## config.mk

```make
export PLATFORM = ihp-sg13g2
export DESIGN_NAME = adder_rr_arbiter_flat
export DESIGN_NICKNAME = d
export VERILOG_FILES = /design/src/rtl/adder_rr_arbiter_if.sv /design/src/rtl/adder_rr_arbiter.sv /design/src/flat_wrapper.sv
export SDC_FILE = /design/constraint.sdc
export NUM_CORES = 1
export LEC_CHECK = 0
export BUFFER_PORTS_ARGS = -buffer_cell sg13g2_buf_2
export CAP_MARGIN = 10
export CORE_MARGIN = 25
export CORE_UTILIZATION = 45
export DETAILED_ROUTE_END_ITERATION = 12
export PLACE_DENSITY = 0.83
export SLEW_MARGIN = 25
export SYNTH_ARGS = -nofsm -noshare
export SYNTH_HDL_FRONTEND = slang
export SYNTH_HIERARCHICAL = 1
export SYNTH_SLANG_ARGS = --single-unit
```

## constraint.sdc

```tcl
create_clock -name clk -period 2.23 [get_ports clk]
set_clock_uncertainty 0.2 [all_clocks]
set_input_delay 0.223 -clock clk [delete_from_list [all_inputs] [get_ports clk]]
set_output_delay 0.223 -clock clk [all_outputs]
set_load 0.03 [all_outputs]
```

## src/rtl/adder_rr_arbiter_if.sv

```systemverilog
// Requester/consumer bundle for adder_rr_arbiter: operands, grant pulse and result handshake.
// slave = arbiter side, master = requesters plus result consumer.
interface adder_rr_arbiter_if #(
    parameter int N = 8
) ();
    logic [3:0]     req;
    logic [4*N-1:0] num1_i;
    logic [4*N-1:0] num2_i;
    logic [3:0]     gnt;
    logic           out_valid;
    logic           out_ready;
    logic [1:0]     out_id;
    logic [N:0]     result;
    logic           busy;

    modport slave (
        input  req, num1_i, num2_i, out_ready,
        output gnt, out_valid, out_id, result, busy
    );

    modport master (
        output req, num1_i, num2_i, out_ready,
        input  gnt, out_valid, out_id, result, busy
    );
endinterface

```

## src/rtl/adder_rr_arbiter.sv

```systemverilog
// Round-robin arbiter sharing one ripple-carry adder among 4 requesters; op_count under ADDER_ARB_CNT_EN.
// Latency: gnt 1 cycle after req sampled in IDLE, out_valid 1 cycle later.
// Backpressure: result held in HOLD until out_ready; req ignored outside IDLE.
module RippleCarry_Adder #(
    parameter int N = 8
) (
    input  logic [N-1:0] a,
    input  logic [N-1:0] b,
    input  logic         cin,
    output logic [N-1:0] sum,
    output logic         cout
);
    logic [N:0] c;

    assign c[0] = cin;
    for (genvar i = 0; i < N; i++) begin : g_fa
        assign sum[i]   = a[i] ^ b[i] ^ c[i];
        assign c[i+1]   = (a[i] & b[i]) | (c[i] & (a[i] ^ b[i]));
    end
    assign cout = c[N];
endmodule

module adder_rr_arbiter #(
    parameter int N    = 8,
    parameter int NREQ = 4
) (
    input  logic                clk,
    input  logic                rst,
    adder_rr_arbiter_if.slave   bus
`ifdef ADDER_ARB_CNT_EN
    ,
    output logic [15:0]         op_count
`endif
);
    typedef enum logic [1:0] {
        IDLE = 2'd0,
        EXEC = 2'd1,
        HOLD = 2'd2
    } state_t;

    state_t          state_q, state_d;
    logic [1:0]      ptr_q, ptr_d;
    logic [N-1:0]    op_a_q, op_a_d;
    logic [N-1:0]    op_b_q, op_b_d;
    logic [NREQ-1:0] gnt_q, gnt_d;
    logic            out_valid_q, out_valid_d;
    logic [1:0]      out_id_q, out_id_d;
    logic [N:0]      result_q, result_d;

    logic [N-1:0]    sum;
    logic            cout;
    logic            sel_vld;
    logic [1:0]      sel_idx;
    logic [1:0]      cand;

    RippleCarry_Adder #(.N(N)) u_adder (
        .a    (op_a_q),
        .b    (op_b_q),
        .cin  (1'b0),
        .sum  (sum),
        .cout (cout)
    );

    // Scan downward so the candidate closest to ptr is the one left standing.
    always_comb begin
        sel_vld = 1'b0;
        sel_idx = ptr_q;
        cand    = ptr_q;
        for (int k = NREQ - 1; k >= 0; k--) begin
            cand = ptr_q + 2'(k);
            if (bus.req[cand]) begin
                sel_vld = 1'b1;
                sel_idx = cand;
            end
        end
    end

    always_comb begin
        state_d     = state_q;
        ptr_d       = ptr_q;
        op_a_d      = op_a_q;
        op_b_d      = op_b_q;
        gnt_d       = '0;
        out_valid_d = out_valid_q;
        out_id_d    = out_id_q;
        result_d    = result_q;
        case (state_q)
            IDLE: begin
                if (sel_vld) begin
                    op_a_d         = bus.num1_i[int'(sel_idx)*N +: N];
                    op_b_d         = bus.num2_i[int'(sel_idx)*N +: N];
                    out_id_d       = sel_idx;
                    gnt_d[sel_idx] = 1'b1;
                    state_d        = EXEC;
                end
            end
            EXEC: begin
                result_d    = {cout, sum};
                out_valid_d = 1'b1;
                state_d     = HOLD;
            end
            HOLD: begin
                if (bus.out_ready) begin
                    out_valid_d = 1'b0;
                    ptr_d       = out_id_q + 2'd1;
                    state_d     = IDLE;
                end
            end
            default: state_d = IDLE;
        endcase
    end

    always_ff @(posedge clk) begin
        if (rst) begin
            state_q     <= IDLE;
            ptr_q       <= '0;
            op_a_q      <= '0;
            op_b_q      <= '0;
            gnt_q       <= '0;
            out_valid_q <= 1'b0;
            out_id_q    <= '0;
            result_q    <= '0;
        end else begin
            state_q     <= state_d;
            ptr_q       <= ptr_d;
            op_a_q      <= op_a_d;
            op_b_q      <= op_b_d;
            gnt_q       <= gnt_d;
            out_valid_q <= out_valid_d;
            out_id_q    <= out_id_d;
            result_q    <= result_d;
        end
    end

    assign bus.gnt       = gnt_q;
    assign bus.out_valid = out_valid_q;
    assign bus.out_id    = out_id_q;
    assign bus.result    = result_q;
    assign bus.busy      = (state_q != IDLE);

`ifdef ADDER_ARB_CNT_EN
    logic [15:0] op_count_q, op_count_d;

    // Counts accepted results; natural 16-bit wrap.
    always_comb begin
        op_count_d = op_count_q;
        if (state_q == HOLD && bus.out_ready) begin
            op_count_d = op_count_q + 16'd1;
        end
    end

    always_ff @(posedge clk) begin
        if (rst) begin
            op_count_q <= '0;
        end else begin
            op_count_q <= op_count_d;
        end
    end

    assign op_count = op_count_q;
`endif
endmodule

```

## src/flat_wrapper.sv

```systemverilog
// flat-port wrapper written by rule: the top's interface ports become plain ports
module adder_rr_arbiter_flat 
#(
    parameter int N    = 8,
    parameter int NREQ = 4
)
  (clk, rst, bus_req, bus_num1_i, bus_num2_i, bus_out_ready, bus_gnt, bus_out_valid, bus_out_id, bus_result, bus_busy);
  adder_rr_arbiter_if #(.N(N)) bus_i ();
  input  logic clk;
  input  logic rst;
  input wire logic [$bits(bus_i.req)-1:0] bus_req;
  input wire logic [$bits(bus_i.num1_i)-1:0] bus_num1_i;
  input wire logic [$bits(bus_i.num2_i)-1:0] bus_num2_i;
  input wire logic [$bits(bus_i.out_ready)-1:0] bus_out_ready;
  output wire logic [$bits(bus_i.gnt)-1:0] bus_gnt;
  output wire logic [$bits(bus_i.out_valid)-1:0] bus_out_valid;
  output wire logic [$bits(bus_i.out_id)-1:0] bus_out_id;
  output wire logic [$bits(bus_i.result)-1:0] bus_result;
  output wire logic [$bits(bus_i.busy)-1:0] bus_busy;
  assign bus_i.req = bus_req;
  assign bus_i.num1_i = bus_num1_i;
  assign bus_i.num2_i = bus_num2_i;
  assign bus_i.out_ready = bus_out_ready;
  assign bus_gnt = bus_i.gnt;
  assign bus_out_valid = bus_i.out_valid;
  assign bus_out_id = bus_i.out_id;
  assign bus_result = bus_i.result;
  assign bus_busy = bus_i.busy;
  adder_rr_arbiter #(.N(N), .NREQ(NREQ)) u_core (.clk(clk), .rst(rst), .bus(bus_i));
endmodule
```

* Word level (Yosys, flattened, before mapping) *
Cells that the tools add are included.

cells by class
  bitwise logic cells = 39
  eq/ne operators = 4
  multiplexer cells = 23
  shift operators = 2
  $lt $le $gt $ge = 6
  reduce and logical (&&, ||, !) cells = 9
  $add $sub $neg = 4

operator list
  operator             number
  $shiftx 32x6->8      2
  $and 1x1->1          15
  $lt 2x3->1 const B   5
  $xor 1x1->1          15
  $mux 2               6
  $mux 1               10
  $bmux 1 s2           4
  $reduce_and 2->1     4
  $or 1x1->1           7
  $pmux 2 s3           1
  $add 2x1->2 const B  2
  $add 2x2->2 const B  2
  $reduce_bool 2->1    2
  $reduce_or 3->1      1
  $demux 1 s2          1
  $eq 2x1->1 const B   1
  $eq 2x2->1 const B   1
  $ge 2x1->1 const B   1
  $logic_not 2->1      1
  $ne 2x1->1 const B   1
  $ne 2x2->1 const B   1
  $not 1->1            2
  $pmux 1 s2           1
  $logic_and 1x1->1    1

word-level totals
  bits of input ports = 71
  register bits after elaboration = 36

* Logic depth before layout (Yosys ltp) *
Gate-level depths: netlist (run 1).

  depth in word-level cells = 15
  depth in mapped cells = 9
  gate-level depth less buffers = 7

* Cells and area by module *
The synthesis (run 1) kept the hierarchy.

modules (own cells, without submodules)
  module             cells an instance  instances  area an instance (sq um)  sequential area each (sq um)
  adder_rr_arbiter   240                1          3870.0                    1763.6
  RippleCarry_Adder  70                 1          736.6                     0.0

* Worst setup path before layout (run 1) *
OpenSTA, ideal clock, no wires.

  path kind = input-to-reg
  from = in bus_req[2]
  to = reg u_core.op_a_q[2]
  buffers on the path = 3
  data arrival time = 1.169 ns
  stages = 9
  data required time = 1.894 ns
  slack = 0.725 ns
  cells stage by stage = buf_8 > nor2b_1 > nand2b_1 > a221oi_1 > buf_4 > buf_16 > mux2_1 > a221oi_1 > a221oi_1

between the ends
  longest elaborated chain between the ends = 7
  elaborated cells between the ends (all ways) = 18
  classes of those cells = 1 x shift; 16 x mux; 1 x reduce/logical

ends and longest elaborated chain
  element                                              line                     RTL
  start: declaration                                   flat_wrapper.sv:11       input wire logic [$bits(bus_i.req)-1:0] bus_req;
  $bmux 1 s2                                           adder_rr_arbiter.sv:71   if (bus.req[cand]) begin
  $mux 1 (not written as such)                         adder_rr_arbiter.sv:71
  $mux 2 or $mux 1 (tied branches) (4 in a row)        adder_rr_arbiter.sv:71
  $shiftx 32x6->8 or $reduce_and 2->1 (tied branches)  --
  end signal: assignment                               adder_rr_arbiter.sv:126  op_a_q <= op_a_d;
  end: declaration                                     adder_rr_arbiter.sv:43   logic [N-1:0] op_a_q, op_a_d;

Parallel ways exist; a longest one is shown, timed or not. The select of a mux whose other input is x is not followed.
A chain may end at the register's enable or synchronous reset.

* Final worst setup path (run 1) *
  from = reg u_core.ptr_q[1]
  to = reg u_core.op_a_q[4]

between the ends
  longest elaborated chain between the ends = 8
  elaborated cells between the ends (all ways) = 21
  classes of those cells = 3 x add/sub; 1 x shift; 16 x mux; 1 x reduce/logical

ends and longest elaborated chain
  element                                              line                     RTL
  start: declaration                                   adder_rr_arbiter.sv:42   logic [1:0] ptr_q, ptr_d;
  start signal: assignment                             adder_rr_arbiter.sv:125  ptr_q <= ptr_d;
  $add 2x2->2                                          adder_rr_arbiter.sv:70   cand = ptr_q + 2'(k);
  $bmux 1 s2                                           adder_rr_arbiter.sv:71
  $mux 1 (not written as such)                         adder_rr_arbiter.sv:71
  $mux 2 or $mux 1 (tied branches) (4 in a row)        adder_rr_arbiter.sv:71
  $shiftx 32x6->8 or $reduce_and 2->1 (tied branches)  --

Parallel ways exist; a longest one is shown, timed or not. The select of a mux whose other input is x is not followed.

==> impl_metrics.tcl, run 1 <==
set metrics [dict create \
    tns_ns 0 \
    final_area_mm2 0.00598 \
    cp_max_fo 8 \
    p_clk_share_pct 17.6 \
    yosysUniqueCellTypes 31 \
    layout_commonest_cell "buf_2" \
    ys_warn_count 5 \
    worst_slack_ns 0.165 \
    cap_violations 0 \
    final_cell_mix "89 x buf_2, 44 x nand2_1, 36 x dfrbpq_1, 36 x tiehi, 34 x a221oi_1" \
    syn_to_final_growth_pct 29.8 \
    min_path_type "primary input to flip-flop" \
    min_from "bus_num1_i[14]" \
    drive_gt1_share_pct 21.3 \
    ios 88 \
    place_area_mm2 0.00558 \
    dp_hpwl_um 9040 \
    cts.path.max_buffers 2 \
    final_max_slew_viol_count 0 \
    grt_overflow 0 \
    synthFlopType "dfrbpq_1" \
    coreArea_mm2 0.00986 \
    nWellTaps 0 \
    synth_top_cell_by_area "dfrbpq_1" \
    wirelength_metal2_um 5440 \
    grt_pass1_wl_um 16800 \
    rows 26 \
    r2r_start "u_core/ptr_q[1]" \
    p_switching_uw 415 \
    highest_layer "Metal4" \
    p_leak_nw 278 \
    wl_metal4_um 565 \
    cts_buffers 9 \
    p_per_area_mw_per_mm2 290 \
    hold_ws_ns 0.0581 \
    grt_pass1_vias 2702 \
    clockRootBuffer "buf_4" \
    place_congestion 0.580 \
    timing.final.crit_period_ns 2.07 \
    vdd_drop_max_mv 2.70 \
    critPathLaunchType "flip-flop" \
    drt_wl_total_um 11100 \
    clock_latency_ns 0.23 \
    cts_resized 0 \
    portBuffers 87 \
    combPwrFrac_pct 24.2 \
    crit_arrival_ns 1.98 \
    grt_max_degree 9 \
    grtUsageTotal_pct 6.79 \
    wire_per_inst_um 23.7 \
    rsz0062_at_grt "false" \
    worst_pin_slew_ns 0.355 \
    crit_type "flip-flop to flip-flop" \
    finalPower_mw 1.73 \
    finalHoldViolCount 0 \
    initial_core_util_pct 46.7 \
    via_per_inst 5.59 \
    relSlewSlack_pct 85.9 \
    n_antenna_cell 0 \
    setup_viol 0 \
    post-route-period-util_pct 92.6 \
    clk_pin_slew_ns 0.04 \
    grt_antenna_before_repair 0 \
    synthTopCellsByArea "dfrbpq_1 38%, a221oi_1 11%, nand2_1 6.9%, mux2_1 6.3%, xnor2_1 4.4%" \
    switching_share_pct 24.0 \
    cts_sinks 36 \
    dr.pass1.iters 4 \
    place_ws_ns 0.396 \
    h-tree-depth 3 \
    seqPwrFrac_pct 58.1 \
    end_kind "flip-flop" \
    synthDominantCellAreaShare_pct 38.3 \
    cts_tree "built" \
    die_w_um 151 \
    die_height_um 151 \
    fin_nets 538 \
    netlist_area_mm2 0.00461 \
    fanout_violations 0 \
    worstPathRequired_ns 2.14 \
    ant_nets 0 \
    route.detailed.drc 0 \
    clock.fmax_ghz 0.484 \
    avgSynthCellArea_um2 14.9 \
    seq_area_frac_synth_pct 38.3 \
    crit_start "u_core/ptr_q[1]" \
    intPower_mw 1.32 \
    die_area_mm2 0.0229 \
    metal3_length_um 5130 \
    status "finished clean" \
    postSynthCellCount 310 \
    vias 2623 \
    synth_seq_cells 36 \
    initialDrtViolationCount 281 \
]
metal layers:
metal,GRT usage (%),vias up
Metal1,-,1388
Metal2,16.1,1159
Metal3,11.2,76
Metal4,0.432,0
Metal5,0,-
timing repair:
item,CTS,global route
endpoints found under the setup margin,0,1
hold endpoints to repair,14,0
hold buffers,14,0
setup buffers,0,2
synth_stat cells, types with 7 or more instances:
library cell / n
nor3_1: 9
nor2b_1: 7
nand2_1: 44
nor2_1: 20
mux2_1: 16
nand2b_1: 14
inv_1: 22
buf_1: 14
and2_1: 8
xnor2_1: 14
dfrbpq_1: 36
a21oi_1: 19
o21ai_1: 20
a221oi_1: 34
cell type report:
| class | instances | area (um^2) |
|---|---|---|
| Multi-Input combinational cell | 228 | 2420 |
| Fill cell | 530 | 3880 |
| Inverter | 22 | 120 |
| Timing Repair Buffer | 131 | 1240 |
| Sequential cell | 36 | 1760 |
| Tie cell | 39 | 283 |
| Clock inverter | 4 | 21.8 |
| Clock buffer | 9 | 131 |
path summary, 6_finish.rpt:
kind         cells past startpoint                   end  slack [ns]
max                              9      u_core/op_a_q[4]        0.16
min                              3      u_core/op_a_q[6]        0.06
max reg2reg                      9      u_core/op_a_q[4]        0.16
min reg2reg                      2  u_core/bus.result[3]        0.10
cell families (layout without fill, tap and decap cells):
group | Yosys count | count (layout) | share of synthesized area, %
AO/OA/AOI/OAI | 80 | 80 | 20.2
XOR/XNOR | 16 | 16 | 5.04
buffers and inverters | 44 | 166 | 8.86
flip-flops | 36 | 36 | 38.3
multiplexers | 16 | 16 | 6.30
other | 2 | 39 | 0.315
AND/OR/NAND/NOR | 116 | 116 | 21.0
worst max-delay path, stage by stage, from the launching register on:
cell           delay (ns)
dfrbpq_1             0.24
buf_1                0.14
nor2b_1              0.14
o21ai_1              0.07
a21oi_1              0.07
or2_1                0.17
buf_1                0.21
a221oi_1             0.14
a221oi_1             0.17
dlygate4sd3_1        0.41
sequential cells by signal, summed over array words and instances, names as in the netlist:
register and cells:
u_core/state_q 2, u_core/bus.gnt 4, u_core/bus.result 9, u_core/ptr_q 2, u_core/op_a_q 8, u_core/bus.out_valid 1
u_core/bus.out_id 2, u_core/op_b_q 8
through the flow:
step / utilization, % / cells
global route: 60.6 / 469
floorplan: - / 347
detailed placement: 56.6 / 440
CTS: 60.5 / 467
finish: 60.6 / 469
global placement: 56.6 / 440
power by group through the flow:
| stage | registers, mW | clock network, mW | logic (mW) |
|---|---|---|---|
| after global placement | 1.01 | 0 | 0.388 |
| after global routing | 1.02 | 0.345 | 0.465 |
| after CTS | 1.01 | 0.314 | 0.418 |
| after detailed placement | 1.02 | 0 | 0.399 |
| after floorplan | 1.03 | 0 | 0.273 |
| final | 1.01 | 0.305 | 0.420 |
(Power assumes the default switching activity.)
==> inputs of run 2 (changes only) <==
- PLACE_DENSITY: 0.83 -> 0.75
- SLEW_MARGIN: 25 -> 0
==> impl_metrics.tcl, run 2 (synthesis gave the netlist of run 1 again) <==
set metrics [dict create \
    crit_type "flip-flop to flip-flop" \
    grtUsageTotal_pct 7.03 \
    cts_sinks 36 \
    syn_to_final_growth_pct 29.0 \
    grt_antenna_before_repair 0 \
    relSlewSlack_pct 82.8 \
    vdd_drop_max_mv 2.88 \
    r2r_start "u_core/ptr_q[1]" \
    final_max_slew_viol_count 0 \
    initial_core_util_pct 46.7 \
    initialDrtViolationCount 199 \
    fillers 559 \
    rsz0062_at_grt "false" \
    fin_util_pct 60.3 \
    cp_max_fo 8 \
    cap_violations 0 \
    end_kind "flip-flop" \
    globalRoutemetal3Util_pct 11.1 \
    p_leak_nw 272 \
    die_height_um 151 \
    grt_overflow 0 \
    cts.path.max_buffers 2 \
    die_area_mm2 0.0229 \
    post-route-period-util_pct 82.8 \
    rows 26 \
    die_w_um 151 \
    cts_buffers 9 \
    ios 88 \
    endpoint "u_core/op_a_q[7]" \
    min_path_type "primary input to flip-flop" \
    portBuffers 87 \
    clk_pin_slew_ns 0.04 \
    vias 2566 \
    ant_nets 0 \
    n_antenna_cell 0 \
    final_area_mm2 0.00594 \
    cts_resized 0 \
    regArea_mm2 0.00176 \
    via_per_inst 5.52 \
    coreArea_mm2 0.00986 \
    metal4_usage_pct 0.309 \
    grt_pass1_wl_um 17500 \
    setup_viol 0 \
    drive_gt1_share_pct 21.3 \
    multi_input_area_mm2 0.00242 \
    crit_start "u_core/ptr_q[1]" \
    clock_latency_ns 0.23 \
    ff2ff_setup_slack_ns 0.38 \
    rr_worst_depth 7 \
    postCtsHoldBufs 13 \
    worst_pin_slew_ns 0.431 \
    crit_arrival_ns 1.75 \
    hold_ws_ns 0.0329 \
    busiest_layer "Metal2" \
    dp_hpwl_um 9090 \
    place_area_mm2 0.00558 \
    p_per_area_mw_per_mm2 292 \
    nWellTaps 0 \
    status "finished clean" \
    layout_commonest_cell "buf_2" \
    tns_ns 0 \
    wire_per_inst_um 24.2 \
    dr.pass1.iters 4 \
    grt_max_degree 9 \
    critPathLaunchType "flip-flop" \
    route.detailed.drc 0 \
    grt_pass1_vias 2813 \
    metal2_usage_pct 17.5 \
    final_cell_mix "87 x buf_2, 44 x nand2_1, 36 x dfrbpq_1, 36 x tiehi, 34 x a221oi_1" \
    h-tree-depth 3 \
    drt_wl_total_um 11200 \
    final_cells 465 \
    fin_nets 534 \
    largest_reg_flops 9 \
    timing.final.crit_period_ns 1.85 \
    finalHoldViolCount 0 \
    place_congestion 0.566 \
    cts_setup_buffers 0 \
    worstPathRequired_ns 2.13 \
    clock.fmax_ghz 0.541 \
    cts_tree "built" \
    clockRootBuffer "buf_4" \
    dp_cells 439 \
    fanout_violations 0 \
    r2r_end "u_core/op_a_q[7]" \
]
[run 2: cell types whose count changed in the layout (fill, tap and decap cells not counted), sizes merged]
cell	change
dlygate4sd3	-1
buf	-3
[run 2: how the worst min path moves through the flow]
stage | start | end | slack [ns] | cells past startpoint
global placement | u_core/bus.result[1] | u_core/bus.result[1] | 0.09 | 2
global route | bus_out_ready | u_core/state_q[1] | 0.02 | 3
floorplan | u_core/op_b_q[7] | u_core/op_b_q[7] | 0.1 | 2
detailed placement | u_core/bus.result[1] | u_core/bus.result[1] | 0.09 | 2
finish | bus_out_ready | u_core/state_q[1] | 0.03 | 3
CTS | bus_out_ready | u_core/state_q[1] | 0.02 | 3
[run 2: metrics by stage]
stage	setup slack [ns]	total power [mW]
2_1_floorplan	0.725	1.30
3_3_place_gp	0.418	1.40
3_5_place_dp	0.346	1.42
4_1_cts	0.365	1.75
5_1_grt	0.243	1.83
6_report	0.383	1.74
[run 2: critical path, stage by stage (launching register included)]
cell      delay (ns)
dfrbpq_1        0.25
and2_1          0.13
o21ai_1         0.06
a221oi_1        0.32
buf_1           0.29
mux2_1          0.21
a221oi_1        0.16
a221oi_1        0.10
[run 2: routing by layer]
| layer | vias to the layer above | routed length, um |
|---|---|---|
| Metal2 | 1154 | 5910 |
| Metal3 | 28 | 5120 |
| Metal4 | 0 | 211 |
| Metal1 | 1384 | - |
| Metal5 | - | 0 |
[run 2: power by group]
group / internal [mW] / switching (mW)
Sequential: 0.961 / 0.0467
Clock: 0.153 / 0.159
Combinational: 0.200 / 0.218
[run 2: final cells by class]
| cell class | instances | share of cell area, % |
|---|---|---|
| flip-flops and latches | 36 | 29.7 |
| inverters | 22 | 2.01 |
| clock buffers | 9 | 2.20 |
| tie cells | 39 | 4.76 |
| multi-input cells | 228 | 40.7 |
| repair buffers | 127 | 20.3 |
| clock inverters | 4 | 0.366 |
==> inputs of run 3 (changes only) <==
- clock period: 2.23 -> 1.9 ns (I/O delays scaled with it)
==> impl_metrics.tcl, run 3 (synthesis gave the netlist of run 1 again) <==
set metrics [dict create \
    status "finished clean" \
    grt_max_degree 9 \
    initial_core_util_pct 46.7 \
    worst_pin_slew_ns 0.342 \
    place_congestion 0.576 \
    timing.final.crit_period_ns 1.69 \
    nWellTaps 0 \
    clock_latency_ns 0.23 \
    final_max_slew_viol_count 0 \
    min_path_type "primary input to flip-flop" \
    n_antenna_cell 0 \
    finalHoldViolCount 0 \
    cts.path.max_buffers 2 \
    critPathTopFamily "compound AO/OA/AOI/OAI gates" \
    largest_reg_flops 9 \
    critPathLaunchType "flip-flop" \
    layout_commonest_cell "buf_2" \
    crit_type "flip-flop to flip-flop" \
    vias 2555 \
    finalPower_mw 2.04 \
    via_per_inst 5.46 \
    clock.fmax_ghz 0.590 \
    post-route-period-util_pct 89.1 \
    syn_to_final_growth_pct 29.7 \
    p_leak_nw 271 \
    relSlewSlack_pct 86.4 \
    cp_slowest_cell "o21ai_1" \
    cts_setup_buffers 0 \
    critPathMaxStageDelay_ns 0.30 \
    fillers 555 \
    ios 88 \
    p_per_area_mw_per_mm2 341 \
    cap_violations 0 \
    portBuffers 87 \
    crit_chain "buf_2, a21o_1, a22oi_1, o21ai_1, buf_1, nand2_1, a221oi_1" \
    fin_nets 537 \
    vdd_drop_max_mv 4.27 \
    dp_hpwl_um 9110 \
    coreArea_mm2 0.00986 \
    grt_pass1_wl_um 17100 \
    rsz0062_at_grt "false" \
    end_kind "flip-flop" \
    rows 26 \
    regArea_mm2 0.00176 \
    grt_pass1_vias 2684 \
    cts_tree "built" \
    crit_arrival_ns 1.58 \
    die_area_mm2 0.0229 \
    worstPathRequired_ns 1.79 \
    route.detailed.drc 0 \
    die_height_um 151 \
    cp_max_fo 8 \
    grt_overflow 0 \
    grtUsageTotal_pct 6.94 \
    tns_ns 0 \
    wire_per_inst_um 23.9 \
    drt_wl_total_um 11200 \
    cts_sinks 36 \
    clk_pin_slew_ns 0.04 \
    multi_input_area_mm2 0.00242 \
    initialDrtViolationCount 154 \
    dr.pass1.iters 4 \
    crit_buf_inv 2 \
    drive_gt1_share_pct 22.0 \
    h-tree-depth 3 \
    cts_buffers 9 \
    setup_viol 0 \
    ant_nets 0 \
    fanout_violations 0 \
    clockRootBuffer "buf_4" \
    die_w_um 151 \
    grt_antenna_before_repair 0 \
    final_cell_mix "92 x buf_2, 44 x nand2_1, 36 x dfrbpq_1, 36 x tiehi, 34 x a221oi_1" \
]
## run 3: timing repair
item / in CTS / in global routing
resized for setup: 0 / 0
hold buffers: 14 / 0
hold endpoints to repair: 15 / 0
## run 3: stage by stage
| step | setup slack [ns] | cell area [um^2] | hold slack (ns) | instances | util (%) |
|---|---|---|---|---|---|
| after floorplan | 0.428 | 4880 | 0.0992 | 347 | - |
| after global placement | 0.243 | 5600 | 0.0866 | 441 | 56.8 |
| after detailed placement | 0.212 | 5600 | 0.0901 | 441 | 56.8 |
| after CTS | 0.200 | 5980 | 0.0214 | 468 | 60.6 |
| after global routing | 0.0304 | 5980 | 0.0246 | 468 | 60.6 |
| final | 0.206 | 5980 | 0.0323 | 468 | 60.6 |
## run 3: final cells by class
class                      count  share of cell area, %
multi-input combinational    228                   40.5
inverter                      22                   2.00
timing repair buffer         130                   20.7
tie                           39                   4.74
clock buffer                   9                   2.19
sequential                    36                   29.5
clock inverter                 4                  0.364
## run 3: worst paths after layout
path	from	to	slack, ns	cells after the start
worst min register to register	u_core/bus.result[2]	u_core/bus.result[2]	0.10	2
worst min-delay path	bus_num2_i[23]	u_core/op_b_q[7]	0.03	3
worst max-delay path	u_core/ptr_q[1]	u_core/op_a_q[7]	0.21	7
worst max register to register	u_core/ptr_q[1]	u_core/op_a_q[7]	0.21	7
## run 3: metal layers
metal	track usage (%)	wire (um)	vias to the layer above
Metal1	-	-	1384
Metal2	17.2	5960	1132
Metal3	11.2	5020	39
Metal4	0.0823	213	0
Metal5	0	0	-
## run 3: report_power, final
group / internal, mW / switching, mW
combinational: 0.239 / 0.253
clock: 0.180 / 0.186
sequential: 1.13 / 0.0531
## run 3: worst register-to-register path: cells and delay by family (launching register included)
family | cells | stage delay [ns]
flops | 1 | 0.25
buf+inv | 2 | 0.40
compound gates | 4 | 0.61
simple gates | 1 | 0.09
